### config.mk
export PLATFORM = ihp-sg13g2
export DESIGN_NAME = wb_trace_buffer
export DESIGN_NICKNAME = d
export VERILOG_FILES = /design/src/rtl/wb_trace_buffer_pkg.sv /design/src/rtl/wbt_fifo.sv /design/src/rtl/wb_trace_buffer.sv
export SDC_FILE = /design/constraint.sdc
export NUM_CORES = 1
export LEC_CHECK = 0
export BUFFER_PORTS_ARGS = -buffer_cell sg13g2_buf_2
export CAP_MARGIN = 20
export CELL_PAD_IN_SITES_DETAIL_PLACEMENT = 1
export CELL_PAD_IN_SITES_GLOBAL_PLACEMENT = 1
export CORE_UTILIZATION = 53
export DETAILED_ROUTE_END_ITERATION = 16
export PLACE_DENSITY = 0.83
export SLEW_MARGIN = 20
export SYNTH_ARGS = -nofsm -noshare
export SYNTH_HDL_FRONTEND = slang
export SYNTH_SLANG_ARGS = --single-unit
export TNS_END_PERCENT = 10
### constraint.sdc
create_clock -name clk_WBT -period 1.87 [get_ports clk_WBT]
set_clock_uncertainty 0.2 [all_clocks]
set_input_delay 0.0935 -clock clk_WBT [delete_from_list [all_inputs] [get_ports clk_WBT]]
set_output_delay 0.0935 -clock clk_WBT [all_outputs]
set_load 0.005 [all_outputs]
### src/rtl/wb_trace_buffer_pkg.sv
// Shared widths and the trace-entry record for the write-back trace buffer.
package wb_trace_buffer_pkg;

  localparam int unsigned REG_ADDR_W = 5;
  localparam int unsigned DATA_W     = 32;
  localparam int unsigned SEQ_W      = 16;
  localparam int unsigned DROP_W     = 8;

  typedef struct packed {
    logic [REG_ADDR_W-1:0] addr;
    logic [DATA_W-1:0]     data;
    logic [SEQ_W-1:0]      seq;
  } trace_entry_t;

endpackage

### src/rtl/wbt_fifo.sv
// Show-ahead FIFO of trace entries; accepts a push while full only when a pop
// frees the head slot in the same cycle.
module wbt_fifo
  import wb_trace_buffer_pkg::*;
#(
  parameter int unsigned DEPTH = 8
) (
  input  logic                     i_clk,
  input  logic                     i_rst_n,
  input  logic                     i_clear,
  input  logic                     i_push,
  input  logic                     i_pop,
  input  trace_entry_t             i_wdata,
  output trace_entry_t             o_rdata,
  output logic [$clog2(DEPTH):0]   o_count,
  output logic                     o_full,
  output logic                     o_empty
);

  localparam int unsigned PtrW = $clog2(DEPTH);
  localparam logic [PtrW:0] FullCnt = (PtrW + 1)'(DEPTH);

  trace_entry_t    r_mem [DEPTH];
  logic [PtrW-1:0] r_wptr;
  logic [PtrW-1:0] r_rptr;
  logic [PtrW:0]   r_count;
  logic            w_push;
  logic            w_pop;

  assign o_full  = (r_count == FullCnt);
  assign o_empty = (r_count == '0);
  assign w_pop   = i_pop && !o_empty;
  assign w_push  = i_push && (!o_full || w_pop);

  // Pointers wrap naturally since DEPTH is a power of two.
  always_ff @(posedge i_clk or negedge i_rst_n) begin
    if (!i_rst_n) begin
      r_wptr  <= '0;
      r_rptr  <= '0;
      r_count <= '0;
    end else if (i_clear) begin
      r_wptr  <= '0;
      r_rptr  <= '0;
      r_count <= '0;
    end else begin
      if (w_push) r_wptr <= r_wptr + 1'b1;
      if (w_pop)  r_rptr <= r_rptr + 1'b1;
      if (w_push && !w_pop)      r_count <= r_count + 1'b1;
      else if (w_pop && !w_push) r_count <= r_count - 1'b1;
    end
  end

  always_ff @(posedge i_clk) begin
    if (w_push && !i_clear) r_mem[r_wptr] <= i_wdata;
  end

  assign o_rdata = r_mem[r_rptr];
  assign o_count = r_count;

endmodule

### src/rtl/wb_trace_buffer.sv
// Captures CPU write-back register writes into a FIFO with sequence numbers,
// tracking dropped captures when the buffer is full.
module wb_trace_buffer
  import wb_trace_buffer_pkg::*;
#(
  parameter int unsigned DEPTH   = 8,
  parameter bit          DROP_R0 = 1'b1
) (
  input  logic                    clk_WBT,
  input  logic                    rstn_WBT,
  input  logic                    regWriteFlag_in,
  input  logic [REG_ADDR_W-1:0]   wAddr_in,
  input  logic [DATA_W-1:0]       wrData_in,
  input  logic                    clear_in,
  input  logic                    trace_ready,
  output logic                    trace_valid,
  output logic [REG_ADDR_W-1:0]   trace_addr,
  output logic [DATA_W-1:0]       trace_data,
  output logic [SEQ_W-1:0]        trace_seq,
  output logic [$clog2(DEPTH):0]  count,
  output logic                    full,
  output logic                    empty,
  output logic                    overflow,
  output logic [DROP_W-1:0]       drop_count
);

  logic [SEQ_W-1:0]  r_seq;
  logic              r_overflow;
  logic [DROP_W-1:0] r_drop_count;
  logic              w_req;
  logic              w_pop;
  logic              w_accept;
  logic              w_drop;
  logic              w_full;
  logic              w_empty;
  trace_entry_t      w_wdata;
  trace_entry_t      w_head;

  assign w_req    = regWriteFlag_in && !(DROP_R0 && (wAddr_in == '0));
  assign w_pop    = trace_ready && !w_empty;
  // A pop in the same cycle frees a slot, so a full buffer can still accept.
  assign w_accept = w_req && (!w_full || w_pop);
  assign w_drop   = w_req && w_full && !w_pop;
  assign w_wdata  = '{addr: wAddr_in, data: wrData_in, seq: r_seq};

  wbt_fifo #(
    .DEPTH (DEPTH)
  ) u_fifo (
    .i_clk   (clk_WBT),
    .i_rst_n (rstn_WBT),
    .i_clear (clear_in),
    .i_push  (w_accept),
    .i_pop   (w_pop),
    .i_wdata (w_wdata),
    .o_rdata (w_head),
    .o_count (count),
    .o_full  (w_full),
    .o_empty (w_empty)
  );

  always_ff @(posedge clk_WBT or negedge rstn_WBT) begin
    if (!rstn_WBT) begin
      r_seq        <= '0;
      r_overflow   <= 1'b0;
      r_drop_count <= '0;
    end else if (clear_in) begin
      r_seq        <= '0;
      r_overflow   <= 1'b0;
      r_drop_count <= '0;
    end else begin
      if (w_accept) r_seq <= r_seq + 1'b1;
      if (w_drop) begin
        r_overflow <= 1'b1;
        if (r_drop_count != '1) r_drop_count <= r_drop_count + 1'b1;
      end
    end
  end

  assign trace_valid = !w_empty;
  assign trace_addr  = w_head.addr;
  assign trace_data  = w_head.data;
  assign trace_seq   = w_head.seq;
  assign full        = w_full;
  assign empty       = w_empty;
  assign overflow    = r_overflow;
  assign drop_count  = r_drop_count;

endmodule

[Yosys cells after proc, flatten, opt, wreduce, memory -nomap -nowiden]
Memory sizes are Yosys's and may differ from the RTL's.
Cells that the tools add are included.
Cells by class
  $add $sub $neg: 6
  equal/unequal tests: 2
  multiplexer cells: 16
  reduce and logical (&&, ||, !) cells: 28
Operators with widths (count)
  $mux W16: 2
  $mux W8: 3
  $add A16 B1 Y16 const B: 1
  $mux W3: 4
  $mux W4: 3
  $logic_and A1 B1 Y1: 10
  $reduce_bool A2 Y1: 5
  $add A8 B1 Y8 const B: 1
  $ne A8 B8 Y1 const B: 1
  $logic_not A1 Y1: 7
  $add A3 B1 Y3 const B: 2
  $logic_not A5 Y1: 1
  $add A4 B1 Y4 const B: 1
  $eq A4 B4 Y1 const B: 1
  $logic_not A4 Y1: 1
  $mux W1: 4
  $sub A4 B1 Y4 const B: 1
  $reduce_bool A3 Y1: 1
  $logic_or A1 B1 Y1: 2
  $reduce_and A2 Y1: 1
Word-level totals
  register bits: 35
  RAM bits: 424
  bits of input ports: 42
  logic and storage cells: 59
  memories: 1
Memories
  u_fifo.r_mem: depth 8, bits a word 53, read ports 1, clocked after Yosys merged registers in 0, write ports 1, RTL line wbt_fifo.sv:23  | trace_entry_t r_mem [DEPTH];

[Logic depth before layout (Yosys ltp)]
Gate-level depths: netlist (run 1).
  depth in word-level cells: 11
  mapped depth: 10

[By module]
From an unflattened synthesis (run 1), not the netlist that was laid out.
Second synthesis, totals
  cell total of the unflattened synthesis: 1417
  area, all modules: 39867.8 um2
By module, submodules not included
  wbt_fifo: times used 1, cells each 1248, area each 37280.4 um2, seq. area each 21261.1 um2
  wb_trace_buffer: times used 1, cells each 169, area each 2587.3 um2, seq. area each 1224.7 um2

[Worst setup path after synthesis (run 1)]
Ideal clock, no wire load.
  path type: register to register
  from: register u_fifo.r_count[1], in the netlist u_fifo.o_count[1]
  to: memory u_fifo.r_mem[1][6] (netlist name)
  library setup time: 122 ps
  data arrival time: 1188 ps
  data required time: 1548 ps
  slack: 360 ps
  cell stages (with the launch flop): 11
  clock period less this slack: 1510 ps
  cell sequence: dfrbpq_1 buf_8 nor3_2 nand3b_1 buf_4 nand2_2 buf_16 nor4_2 buf_8 buf_16 mux2_1
Between the ends
  word-level cells in the longest chain between the ends: 9
RTL lines
  start: declaration: RTL line wbt_fifo.sv:26  | logic [PtrW:0] r_count;
  start signal: assignment: RTL line wbt_fifo.sv:48  | if (w_push && !w_pop) r_count <= r_count + 1'b1;
  start signal: assignment: RTL line wbt_fifo.sv:49  | else if (w_pop && !w_push) r_count <= r_count - 1'b1;
  $logic_not A4 Y1: RTL line wbt_fifo.sv:31  | assign o_empty = (r_count == '0);
  $logic_not A1 Y1: RTL line wbt_fifo.sv:32, wb_trace_buffer.sv:40
  $logic_and A1 B1 Y1: RTL line wb_trace_buffer.sv:40  | assign w_pop = trace_ready && !w_empty;
  $logic_or A1 B1 Y1 or $logic_and A1 B1 Y1 (tied branches): RTL line wb_trace_buffer.sv:42, wbt_fifo.sv:32
  $logic_and A1 B1 Y1 or $logic_or A1 B1 Y1 (tied branches): RTL line wb_trace_buffer.sv:42, wbt_fifo.sv:33
  $logic_and A1 B1 Y1 (*): RTL line wbt_fifo.sv:33  | assign w_push = i_push && (!o_full || w_pop);
  $logic_and A1 B1 Y1 (*): RTL line wbt_fifo.sv:54  | if (w_push && !i_clear) r_mem[r_wptr] <= i_wdata;
  $mux W1 (*): RTL line wbt_fifo.sv:54
  $mux W1 (not written as such) (*): RTL line wbt_fifo.sv:54
  end: declaration: RTL line wbt_fifo.sv:23
Mark *: on every way between the ends. The rest lies on a longest branch, timed or not.

[Final worst setup path (run 1)]
  from: register u_fifo.r_count[2], in the netlist u_fifo.o_count[2]
  to: memory u_fifo.r_mem[5][52] (netlist name)
Same word-level chain as after synthesis.

==> results of run 1 <==
-- path summary, 6_finish.rpt --
kind                                      from             endpoint  cells after the start
max                          u_fifo.o_count[2]  u_fifo.r_mem[5][52]                      7
min                            regWriteFlag_in   u_fifo.r_mem[4][2]                      6
max reg2reg                  u_fifo.o_count[2]  u_fifo.r_mem[5][52]                      7
min in group asynchronous             rstn_WBT        drop_count[7]                      2
min reg2reg                u_fifo.r_mem[0][52]  u_fifo.r_mem[0][52]                      2
max in group asynchronous             rstn_WBT            r_seq[13]                      4
-- routing by layer --
metal / wire [um] / vias to the layer above / part of all wire, %
Metal1: - / 6396 / -
Metal2: 42600 / 5870 / 59
Metal3: 29200 / 85 / 40
Metal4: 394 / 0 / 0.55
Metal5: 0 / - / 0
-- final cells by class --
class                   instances  area, um2
flip-flops and latches        459      22500
inverters                       8       45.4
clock buffers                  82       3700
tie cells                     424       3080
repair buffers                336       3700
multi-input cells             737      14400
fillers                      3813      25800
-- sequential cells by signal, summed over array words and instances, names as in the netlist --
| signal | cells |
|---|---|
| u_fifo.r_mem | 424 |
| r_seq | 16 |
| drop_count | 8 |
| u_fifo.o_count | 4 |
| u_fifo.r_rptr | 3 |
| u_fifo.r_wptr | 3 |
| overflow | 1 |
-- report_power, final --
group / internal, W / switching, W / total (W)
clock: 0.00633 / 0.00304 / 0.00936
sequential: 0.0149 / 0.000470 / 0.0154
combinational: 0.00173 / 0.00107 / 0.00279
total: 0.0230 / 0.00457 / 0.0275
-- worst reg2reg max path, delay by kind of cell (launching register included) --
family	cells	stage delay, ps
buf+inv	2	340
flops	1	220
simple gates	4	720
mux	1	190
-- cell usage in the layout, fill, tap and decap left out, types with 2 or more instances in the layout --
cell and n:
o21ai_1 8, a21oi_1 12, and2_1 4, nand4_1 9, xor2_1 15, nor3_2 3, mux2_1 478, buf_4 23
xnor2_1 4, dfrbpq_2 3, mux4_1 106, nor3_1 8, nor4_2 7, nor2_1 27, nand2b_1 4, a21o_1 4
buf_1 92, dfrbpq_1 456, dlygate4sd3_1 43, buf_2 153, buf_16 82, nand2_1 9, buf_8 25, or3_1 5
nand2_2 2, inv_1 7, nor2b_1 7, nor4_1 3, and4_1 3, nand3_1 11, tiehi 424, and3_1 3
-- stage by stage --
stage	setup WS [ps]	area, um2	power [W]
after floorplan	360	42700	0.0173
after global placement	-36.4	42600	0.0181
after detailed placement	-51.6	42600	0.0182
after CTS	-16.0	47200	0.0276
after global routing	-61.0	47400	0.0283
final	73.2	47400	0.0275
-- cell families after synthesis --
family          after synthesis  share of synthesized area (%)
other cells                   1                         0.0183
buf+inv                     165                           6.97
xor+xnor                     19                          0.696
flops                       459                           56.8
mux                         585                           32.1
compound gates               25                          0.623
simple gates                108                           2.78
-- what timing repair did --
| action | in CTS | in global routing |
|---|---|---|
| gates resized for setup | 28 | 21 |
| hold buffers | 42 | 1 |
| setup buffers | 3 | 3 |
| endpoints found under the hold margin | 346 | 8 |
| pin swaps | 2 | 4 |
| setup endpoints to repair | 127 | 247 |
==> run_results.csv, run 1 <==
group,metric,value,unit
layout,area_growth,19.6,%
clock_network,clockBufferDepth,3,
yosys,ys_ff_latch,459,
worst_setup_path,worst_path_max_delay_cell,"nor3_2",
worst_setup_path,arrival,1880,ps
worst_hold_path,hp-class,"input pin to flop",
outcome,status,"finished with violations",
die,die-area,95100,um2
layout,drive_above_1_share,14.8,%
worst_setup_path,critPathTopFamily,"simple AND/OR/NAND/NOR gates",
place,portBuffers,110,
die,coreArea,73200,um2
clock_network,clock-root-buffer,"buf_8",
routing,ant_nets,0,
clock_network,clkLatencyLatePin,400,ps
yosys,syn_inst,1362,
sta,rsz0062_at_grt,"yes",
die,start_util,54.1,%
worst_setup_path,crit_path_frequent_cell,"nor3_2",
layout,post-route-util,64.8,%
yosys,yosysTopAreaCell,"dfrbpq_1",
routing,post_drt_wl_per_cell,35.3,um
grt,grt_util_metal3,14.7,%
grt,grt.total_usage,9.91,%
outcome,violations,"fanout limit",
routing,vias,12351,
die,num_rows,71,
yosys,synth_cell_types,35,
die,ios,111,
worst_setup_path,required,1950,ps
sta,tightest_slew,460,ps
grt,grt_antenna_before_repair,0,
grt,use_metal4,0.0223,%
grt,grt-busiest-layer,"Metal2",
sta,finalSetupViolCount,0,
grt,grt_use_metal2,26.0,%
clock_network,clock_sinks,459,
run,maxCapViolations,0,
power_and_ir_drop,power_density,581,nW/um2
yosys,yosys.area.top_type_share,56.8,%
sta,hold_viol,0,
worst_setup_path,start_kind,"flop",
layout,nets,2083,
die,die_h,308,um
yosys,mappedNetlistArea,39600,um2
grt,grt_max_degree,17,
sta,holdWs,63.0,ps
routing,routed_wirelength,72200,um
clock_network,cts_inserted_buffers,75,
yosys,yosysMostFrequentCell,"mux2_1",
yosys,yosysWarnings,1,
clock_network,cts_tree,"done",
worst_setup_path,critical_path.endpoint_type,"flop",
grt,grt_pass1_vias,14069,
worst_setup_path,worst-path-max-fanout,7,
sta,period_share,96.1,%
routing,viasPerCell,6.04,
sta,drv_fanout,1,
place,hpwl,51200,um
sta,slew_headroom,81.6,%
power_and_ir_drop,vdd_ir_drop_max,16600,uV
layout,n_antenna_cell,0,
worst_setup_path,critPathBufInv,2,
grt,grt_overflow,0,
worst_setup_path,r2r_slack,70,ps
yosys,syn_area_per_cell,29.1,um2
place,dp.cells,1915,
layout,stdcell_count,2046,
worst_setup_path,path_cells,"nor3_2, nand3b_1, nand2_2, nor3_2, buf_8, buf_1, mux2_1",
power_and_ir_drop,p_leak,1800,nW
worst_setup_path,critPathMaxStageDelay,420,ps
yosys,synth_area_leaders,"dfrbpq_1 57%, mux2_1 22%, mux4_1 10%",
sta,slew_viol_final,0,
routing,drc,0,
clock_network,path_clk_slew,20,ps
routing,drtPass1Iterations,4,
sta,max_freq,557,MHz
yosys,synth_common_cells,"479 x mux2_1, 459 x dfrbpq_1, 106 x mux4_1",
sta,fin_crit,1800,ps
sta,finalSetupTns,0,ps
yosys,synth_top_flop_cell,"dfrbpq_1",
yosys,yosysSeqAreaShare,56.8,%
clock_network,cts.htree.levels,4,
die,die_w,308,um
place,place.gp.congestion,0.480,
grt,grt_pass1_wl,110000,um
routing,drtIter0Drc,472,
worst_setup_path,path_class,"flop to flop",
die,nWellTaps,0,
No activity file was read; power rests on OpenSTA's default activity.
==> run 2, diff against run 1 <==
- BUFFER_PORTS_ARGS: -buffer_cell sg13g2_buf_2 -> not set
- CORE_UTILIZATION: 53 -> 40
- DONT_BUFFER_PORTS: not set -> 1
- PLACE_DENSITY: 0.83 -> 0.64
==> run 2 against run 1 <==
The flow still finishes with violations (fanout limit). Final cell count is 4.9% lower. Register-to-register slack better by 40 ps. First-iteration DRC count is 14% lower. Sequential cell count stayed put. Utilization is 17 points lower. Combinational power is 9.0% lower. Global-route usage is 2.5 points lower. Non-clock buffer count is 101 lower. Critical path type is now input pin to flop. Highest routed layer unchanged.
==> run_results.csv, run 2 (synthesis results as in run 1) <==
group,metric,value,unit
outcome,status,"finished with violations",
sta,finalSetupTns,0,ps
layout,largest_register,"u_fifo.r_mem",
layout,nets,1982,
worst_setup_path,reg2reg_depth,8,
die,ios,111,
power_and_ir_drop,power_density,588,nW/um2
worst_hold_path,hp-start,"clear_in",
routing,drtPass1Iterations,4,
worst_setup_path,arrival,1790,ps
routing,metal3_length,31700,um
die,die_w,350,um
worst_setup_path,start_kind,"input pin",
grt,grt.total_usage,7.44,%
routing,wl_metal2,37200,um
routing,routed_wirelength,69300,um
worst_hold_path,hp-class,"input pin to flop",
sta,period_share,95.2,%
worst_setup_path,timing.rr.end,"u_fifo.r_mem[2][24]",
clock_network,path_clk_slew,20,ps
grt,grt_pass1_wl,105000,um
worst_setup_path,path_cells,"dlygate4sd3_1, inv_1, a21oi_2, buf_1, buf_1, nand4_1, xor2_1, nor2_1, dlygate4sd3_1",
layout,n_antenna_cell,0,
layout,largest_register_ffs,424,
place,place_ws,20.6,ps
clock_network,clock_sinks,459,
clock_network,cts.htree.levels,4,
routing,viasPerCell,5.99,
die,start_util,40.6,%
sta,rsz0062_at_grt,"yes",
worst_setup_path,path_class,"input pin to flop",
worst_setup_path,path_depth,9,
die,coreArea,97500,um2
sta,slew_headroom,76.4,%
worst_setup_path,worst-path-max-fanout,8,
die,die_h,350,um
worst_setup_path,critPathBufInv,5,
layout,drive_above_1_share,9.51,%
place,portBuffers,0,
routing,drc,0,
sta,layout_setup_ws,90.0,ps
grt,grt_overflow,0,
power_and_ir_drop,power_frac_seq,56.1,%
worst_setup_path,r2r_slack,110,ps
power_and_ir_drop,power_frac_clock,34.6,%
routing,drtIter0Drc,407,
power_and_ir_drop,intPower,0.0228,W
sta,finalSetupViolCount,0,
sta,hold_viol,0,
outcome,violations,"fanout limit",
layout,final_common_cell,"mux2_1",
grt,grt_max_degree,44,
sta,fin_crit,1780,ps
power_and_ir_drop,swShare,16.3,%
routing,ant_nets,0,
routing,dr_wl_metal4,378,um
clock_network,cts_tree,"done",
worst_hold_path,min_path_cells,2,
routing,post_drt_wl_per_cell,35.6,um
run,maxCapViolations,0,
worst_setup_path,worst_path_max_delay_cell,"dlygate4sd3_1",
sta,tightest_slew,593,ps
worst_setup_path,r2r_start,"u_fifo.o_count[2]",
clock_network,cts_inserted_buffers,75,
worst_setup_path,critPathTopFamily,"buffers and inverters",
routing,vias,11651,
worst_setup_path,critPathMaxStageDelay,390,ps
clock_network,clkLatencyLatePin,330,ps
sta,drv_fanout,2,
power_and_ir_drop,combPwrFrac,9.3,%
sta,holdWs,4.74,ps
worst_setup_path,critical_path.endpoint_type,"flop",
grt,grt_antenna_before_repair,0,
layout,area_growth,17.3,%
place,place.gp.congestion,0.469,
layout,most-common-layout-cells,"479 x mux2_1, 457 x dfrbpq_1, 424 x tiehi",
grt,grt_pass1_vias,13515,
die,die-area,122000,um2
worst_setup_path,required,1880,ps
die,num_rows,82,
sta,max_freq,562,MHz
sta,slew_viol_final,0,
clock_network,clock-root-buffer,"buf_16",
worst_hold_path,hold_end,"r_seq[4]",
place,hpwl,49000,um
layout,post-route-util,47.7,%
power_and_ir_drop,p_leak,3380,nW
die,nWellTaps,0,
power_and_ir_drop,vdd_ir_drop_max,8610,uV
power_and_ir_drop,switching_power,0.00445,W
clock_network,clockBufferDepth,3,
==> run 2: cell count changes in the layout (fill, tap and decap cells not counted), sizes merged <==
cell	previous run	this run
dlygate4sd3	43	66
buf	375	251
==> run 2: worst reg2reg max path: stages, from the launching register on <==
cell and delay (ps):
dfrbpq_2 220, nor3_2 60, nand3b_1 50, buf_4 110, nand2_2 140, nor4_2 160, buf_4 170, mux2_1 160
dlygate4sd3_1 380
==> run 2: per-layer routing <==
layer / global-route usage, % / share of wire, %
Metal2: 17.7 / 54
Metal3: 12.4 / 46
Metal4: 0.0791 / 0.55
Metal5: 0 / 0
==> run 2: layout make-up <==
| type | instances | area (um2) |
|---|---|---|
| flip-flops and latches | 459 | 22500 |
| fillers | 5689 | 51000 |
| repair buffers | 235 | 2770 |
| tie cells | 424 | 3080 |
| inverters | 8 | 45.4 |
| multi-input cells | 737 | 14400 |
| clock buffers | 82 | 3720 |
==> run 2: through the flow <==
step / cell area (um2) / total power (W) / std cells
detailed placement: 41500 / 0.0178 / 1790
finish: 46500 / 0.0273 / 1945
global placement: 41500 / 0.0178 / 1790
floorplan: 42700 / 0.0173 / 1785
global route: 46500 / 0.0282 / 1945
CTS: 46300 / 0.0275 / 1936
==> run 2: power groups by stage <==
stage | sequential, W | clock, W | combinational (W)
finish | 0.0153 | 0.00944 | 0.00254
global route | 0.0154 | 0.00996 | 0.00281
CTS | 0.0153 | 0.00958 | 0.00259
detailed placement | 0.0154 | 0 | 0.00240
global placement | 0.0154 | 0 | 0.00238
floorplan | 0.0153 | 0 | 0.00201
==> run 2: worst max-delay path by stage <==
stage / from / end / slack, ps
floorplan: u_fifo.o_count[1] / u_fifo.r_mem[1][6] / 360
global placement: u_fifo.o_count[2] / u_fifo.r_mem[3][7] / 50
detailed placement: u_fifo.o_count[2] / u_fifo.r_mem[4][12] / 20
CTS: u_fifo.r_rptr[2] / trace_seq[11] / 2
global route: u_fifo.r_rptr[2] / trace_data[10] / -10
finish: regWriteFlag_in / r_seq[7] / 90
==> run 2: what timing repair did <==
item	in CTS	in global routing
resized for setup	1	16
endpoints found under the setup margin	4	128
setup buffers	0	1
hold endpoints to repair	374	40
hold buffers	64	2
pin swaps	0	3
==> run 3, diff against run 2 <==
- CORE_UTILIZATION: 40 -> 30
- PLACE_DENSITY: 0.64 -> 0.5
==> run 3 against run 2 <==
The run ends with hold timing, fanout limit unresolved. Utilization down 12 points. Wire length up 6.5%. Global-route usage is 1.4 points lower. Combinational power rose by 2%. Sequential power barely moved. Final cell count grew 1.4%.
==> run_results.csv, run 3 (synthesis results as in run 1) <==
group,metric,value,unit
clock_network,cts_tree,"done",
layout,final_common_cell,"mux2_1",
clock_network,path_clk_slew,30,ps
place,hpwl,52600,um
grt,grt_pass1_vias,13493,
worst_setup_path,arrival,1830,ps
sta,slew_headroom,85.1,%
run,maxCapViolations,0,
power_and_ir_drop,vdd_ir_drop_max,11800,uV
sta,hold_viol,22,
grt,grt_use_metal2,14.4,%
die,coreArea,130000,um2
grt,grt_max_degree,44,
grt,use_metal4,0,%
worst_setup_path,startpoint,"regWriteFlag_in",
routing,viasPerCell,5.90,
worst_setup_path,start_kind,"input pin",
place,place.gp.congestion,0.459,
die,die_h,398,um
routing,drc,0,
layout,fillers,8311,
worst_setup_path,r2r_start,"u_fifo.o_count[3]",
worst_setup_path,critical_path.endpoint_type,"flop",
layout,multi_input_area,14400,um2
place,placed_area,41700,um2
worst_setup_path,timing.rr.end,"u_fifo.r_wptr[2]",
die,ios,111,
grt,grt.total_usage,6.08,%
worst_setup_path,required,1890,ps
place,place_ws,129,ps
power_and_ir_drop,p_leak,5410,nW
routing,post_drt_wl_per_cell,37.4,um
worst_setup_path,worst-path-max-fanout,8,
worst_setup_path,r2r_slack,110,ps
sta,layout_setup_ws,65.2,ps
layout,n_antenna_cell,0,
worst_setup_path,path_depth,10,
die,die_w,398,um
routing,dr_wl_metal4,82,um
sta,slew_viol_final,0,
clock_network,clkLatencyLatePin,340,ps
worst_setup_path,critPathTopFamily,"buffers and inverters",
sta,max_freq,554,MHz
layout,largest_register,"u_fifo.r_mem",
layout,post-route-util,36.0,%
sta,holdWs,-383,ps
sta,period_share,96.5,%
grt,grt_util_metal3,10.2,%
sta,tightest_slew,374,ps
clock_network,clock-root-buffer,"buf_16",
layout,seqCellArea,22500,um2
routing,vias,11633,
worst_setup_path,path_class,"input pin to flop",
clock_network,cts.htree.levels,4,
worst_setup_path,worst_path_max_delay_cell,"dlygate4sd3_1",
clock_network,cts_inserted_buffers,75,
layout,area_growth,18.6,%
layout,nets,2010,
routing,drtPass1Iterations,4,
die,start_util,30.4,%
grt,grt_pass1_wl,109000,um
sta,drv_fanout,1,
sta,finalSetupViolCount,0,
clock_network,clockBufferDepth,3,
die,nWellTaps,0,
layout,fin_area,47000,um2
routing,routed_wirelength,73800,um
layout,largest_register_ffs,424,
sta,fin_crit,1800,ps
routing,ant_nets,0,
layout,drive_above_1_share,10.0,%
routing,metal3_length,33900,um
worst_hold_path,hp-class,"input pin to flop",
worst_setup_path,critPathBufInv,6,
worst_setup_path,crit_path_frequent_cell,"buf_1",
worst_setup_path,critPathMaxStageDelay,370,ps
die,num_rows,95,
grt,grt_antenna_before_repair,0,
die,die-area,159000,um2
outcome,status,"finished with violations",
worst_setup_path,reg2reg_depth,6,
routing,wl_metal2,39900,um
routing,drtIter0Drc,299,
layout,most-common-layout-cells,"479 x mux2_1, 457 x dfrbpq_1, 424 x tiehi",
place,portBuffers,0,
worst_setup_path,critPathCapture,"r_seq[12]",
clock_network,clock_sinks,459,
outcome,violations,"hold timing, fanout limit",
grt,grt-busiest-layer,"Metal2",
power_and_ir_drop,power_density,585,nW/um2
grt,grt_overflow,0,
worst_setup_path,path_cells,"dlygate4sd3_1, inv_1, a21oi_2, buf_1, buf_1, buf_1, nand4_1, xor2_1, nor2_1, dlygate4sd3_1",
## run 3: per-stage QoR
stage	total power (W)	cells	hold slack, ps	setup TNS [ps]
6_report	0.0275	1973	-383	0
5_1_grt	0.0284	1973	-480	-20.3
4_1_cts	0.0277	1962	-433	0
3_5_place_dp	0.0179	1798	-30.9	0
3_3_place_gp	0.0178	1798	-33.9	0
2_1_floorplan	0.0173	1785	-9.49	0
## run 3: routing by layer
| layer | share of wire [%] | vias up |
|---|---|---|
| Metal1 | - | 6272 |
| Metal2 | 54 | 5337 |
| Metal3 | 46 | 24 |
| Metal4 | 0.11 | 0 |
| Metal5 | 0 | - |
## run 3: worst reg2reg max path: cells and delay by family, from the launching register on
family        cells  stage delay [ps]
flops             1              220
simple gates      4              660
buf+inv           2              560
## run 3: worst min path at each step
stage                          endpoint  cells after the start  slack [ps]  startpoint
after floorplan           drop_count[0]                      0          -9    rstn_WBT
after global placement    drop_count[7]                      1         -30    clear_in
after detailed placement  drop_count[7]                      1         -30    clear_in
after CTS                 drop_count[1]                      1        -430    clear_in
after global routing      drop_count[6]                      1        -480    clear_in
final                     drop_count[6]                      1        -380    clear_in
## run 3: repair_timing
action	4_1_cts	5_1_grt
gates resized for setup	3	19
pin swaps	0	6
endpoints found under the hold margin	376	33
setup buffers	0	5
setup endpoints to repair	8	85
hold buffers	82	2
## run 3: power breakdown
group	internal [W]	switching (W)
logic	0.00161	0.000994
clock network	0.00636	0.00316
registers	0.0149	0.000413
total	0.0229	0.00457
## run 3: layout make-up
| cell class | count | share of cell area, % |
|---|---|---|
| clock buffers | 82 | 7.92 |
| inverters | 8 | 0.0966 |
| multi-input cells | 737 | 30.6 |
| flip-flops and latches | 459 | 47.9 |
| tie cells | 424 | 6.55 |
| repair buffers | 263 | 6.96 |
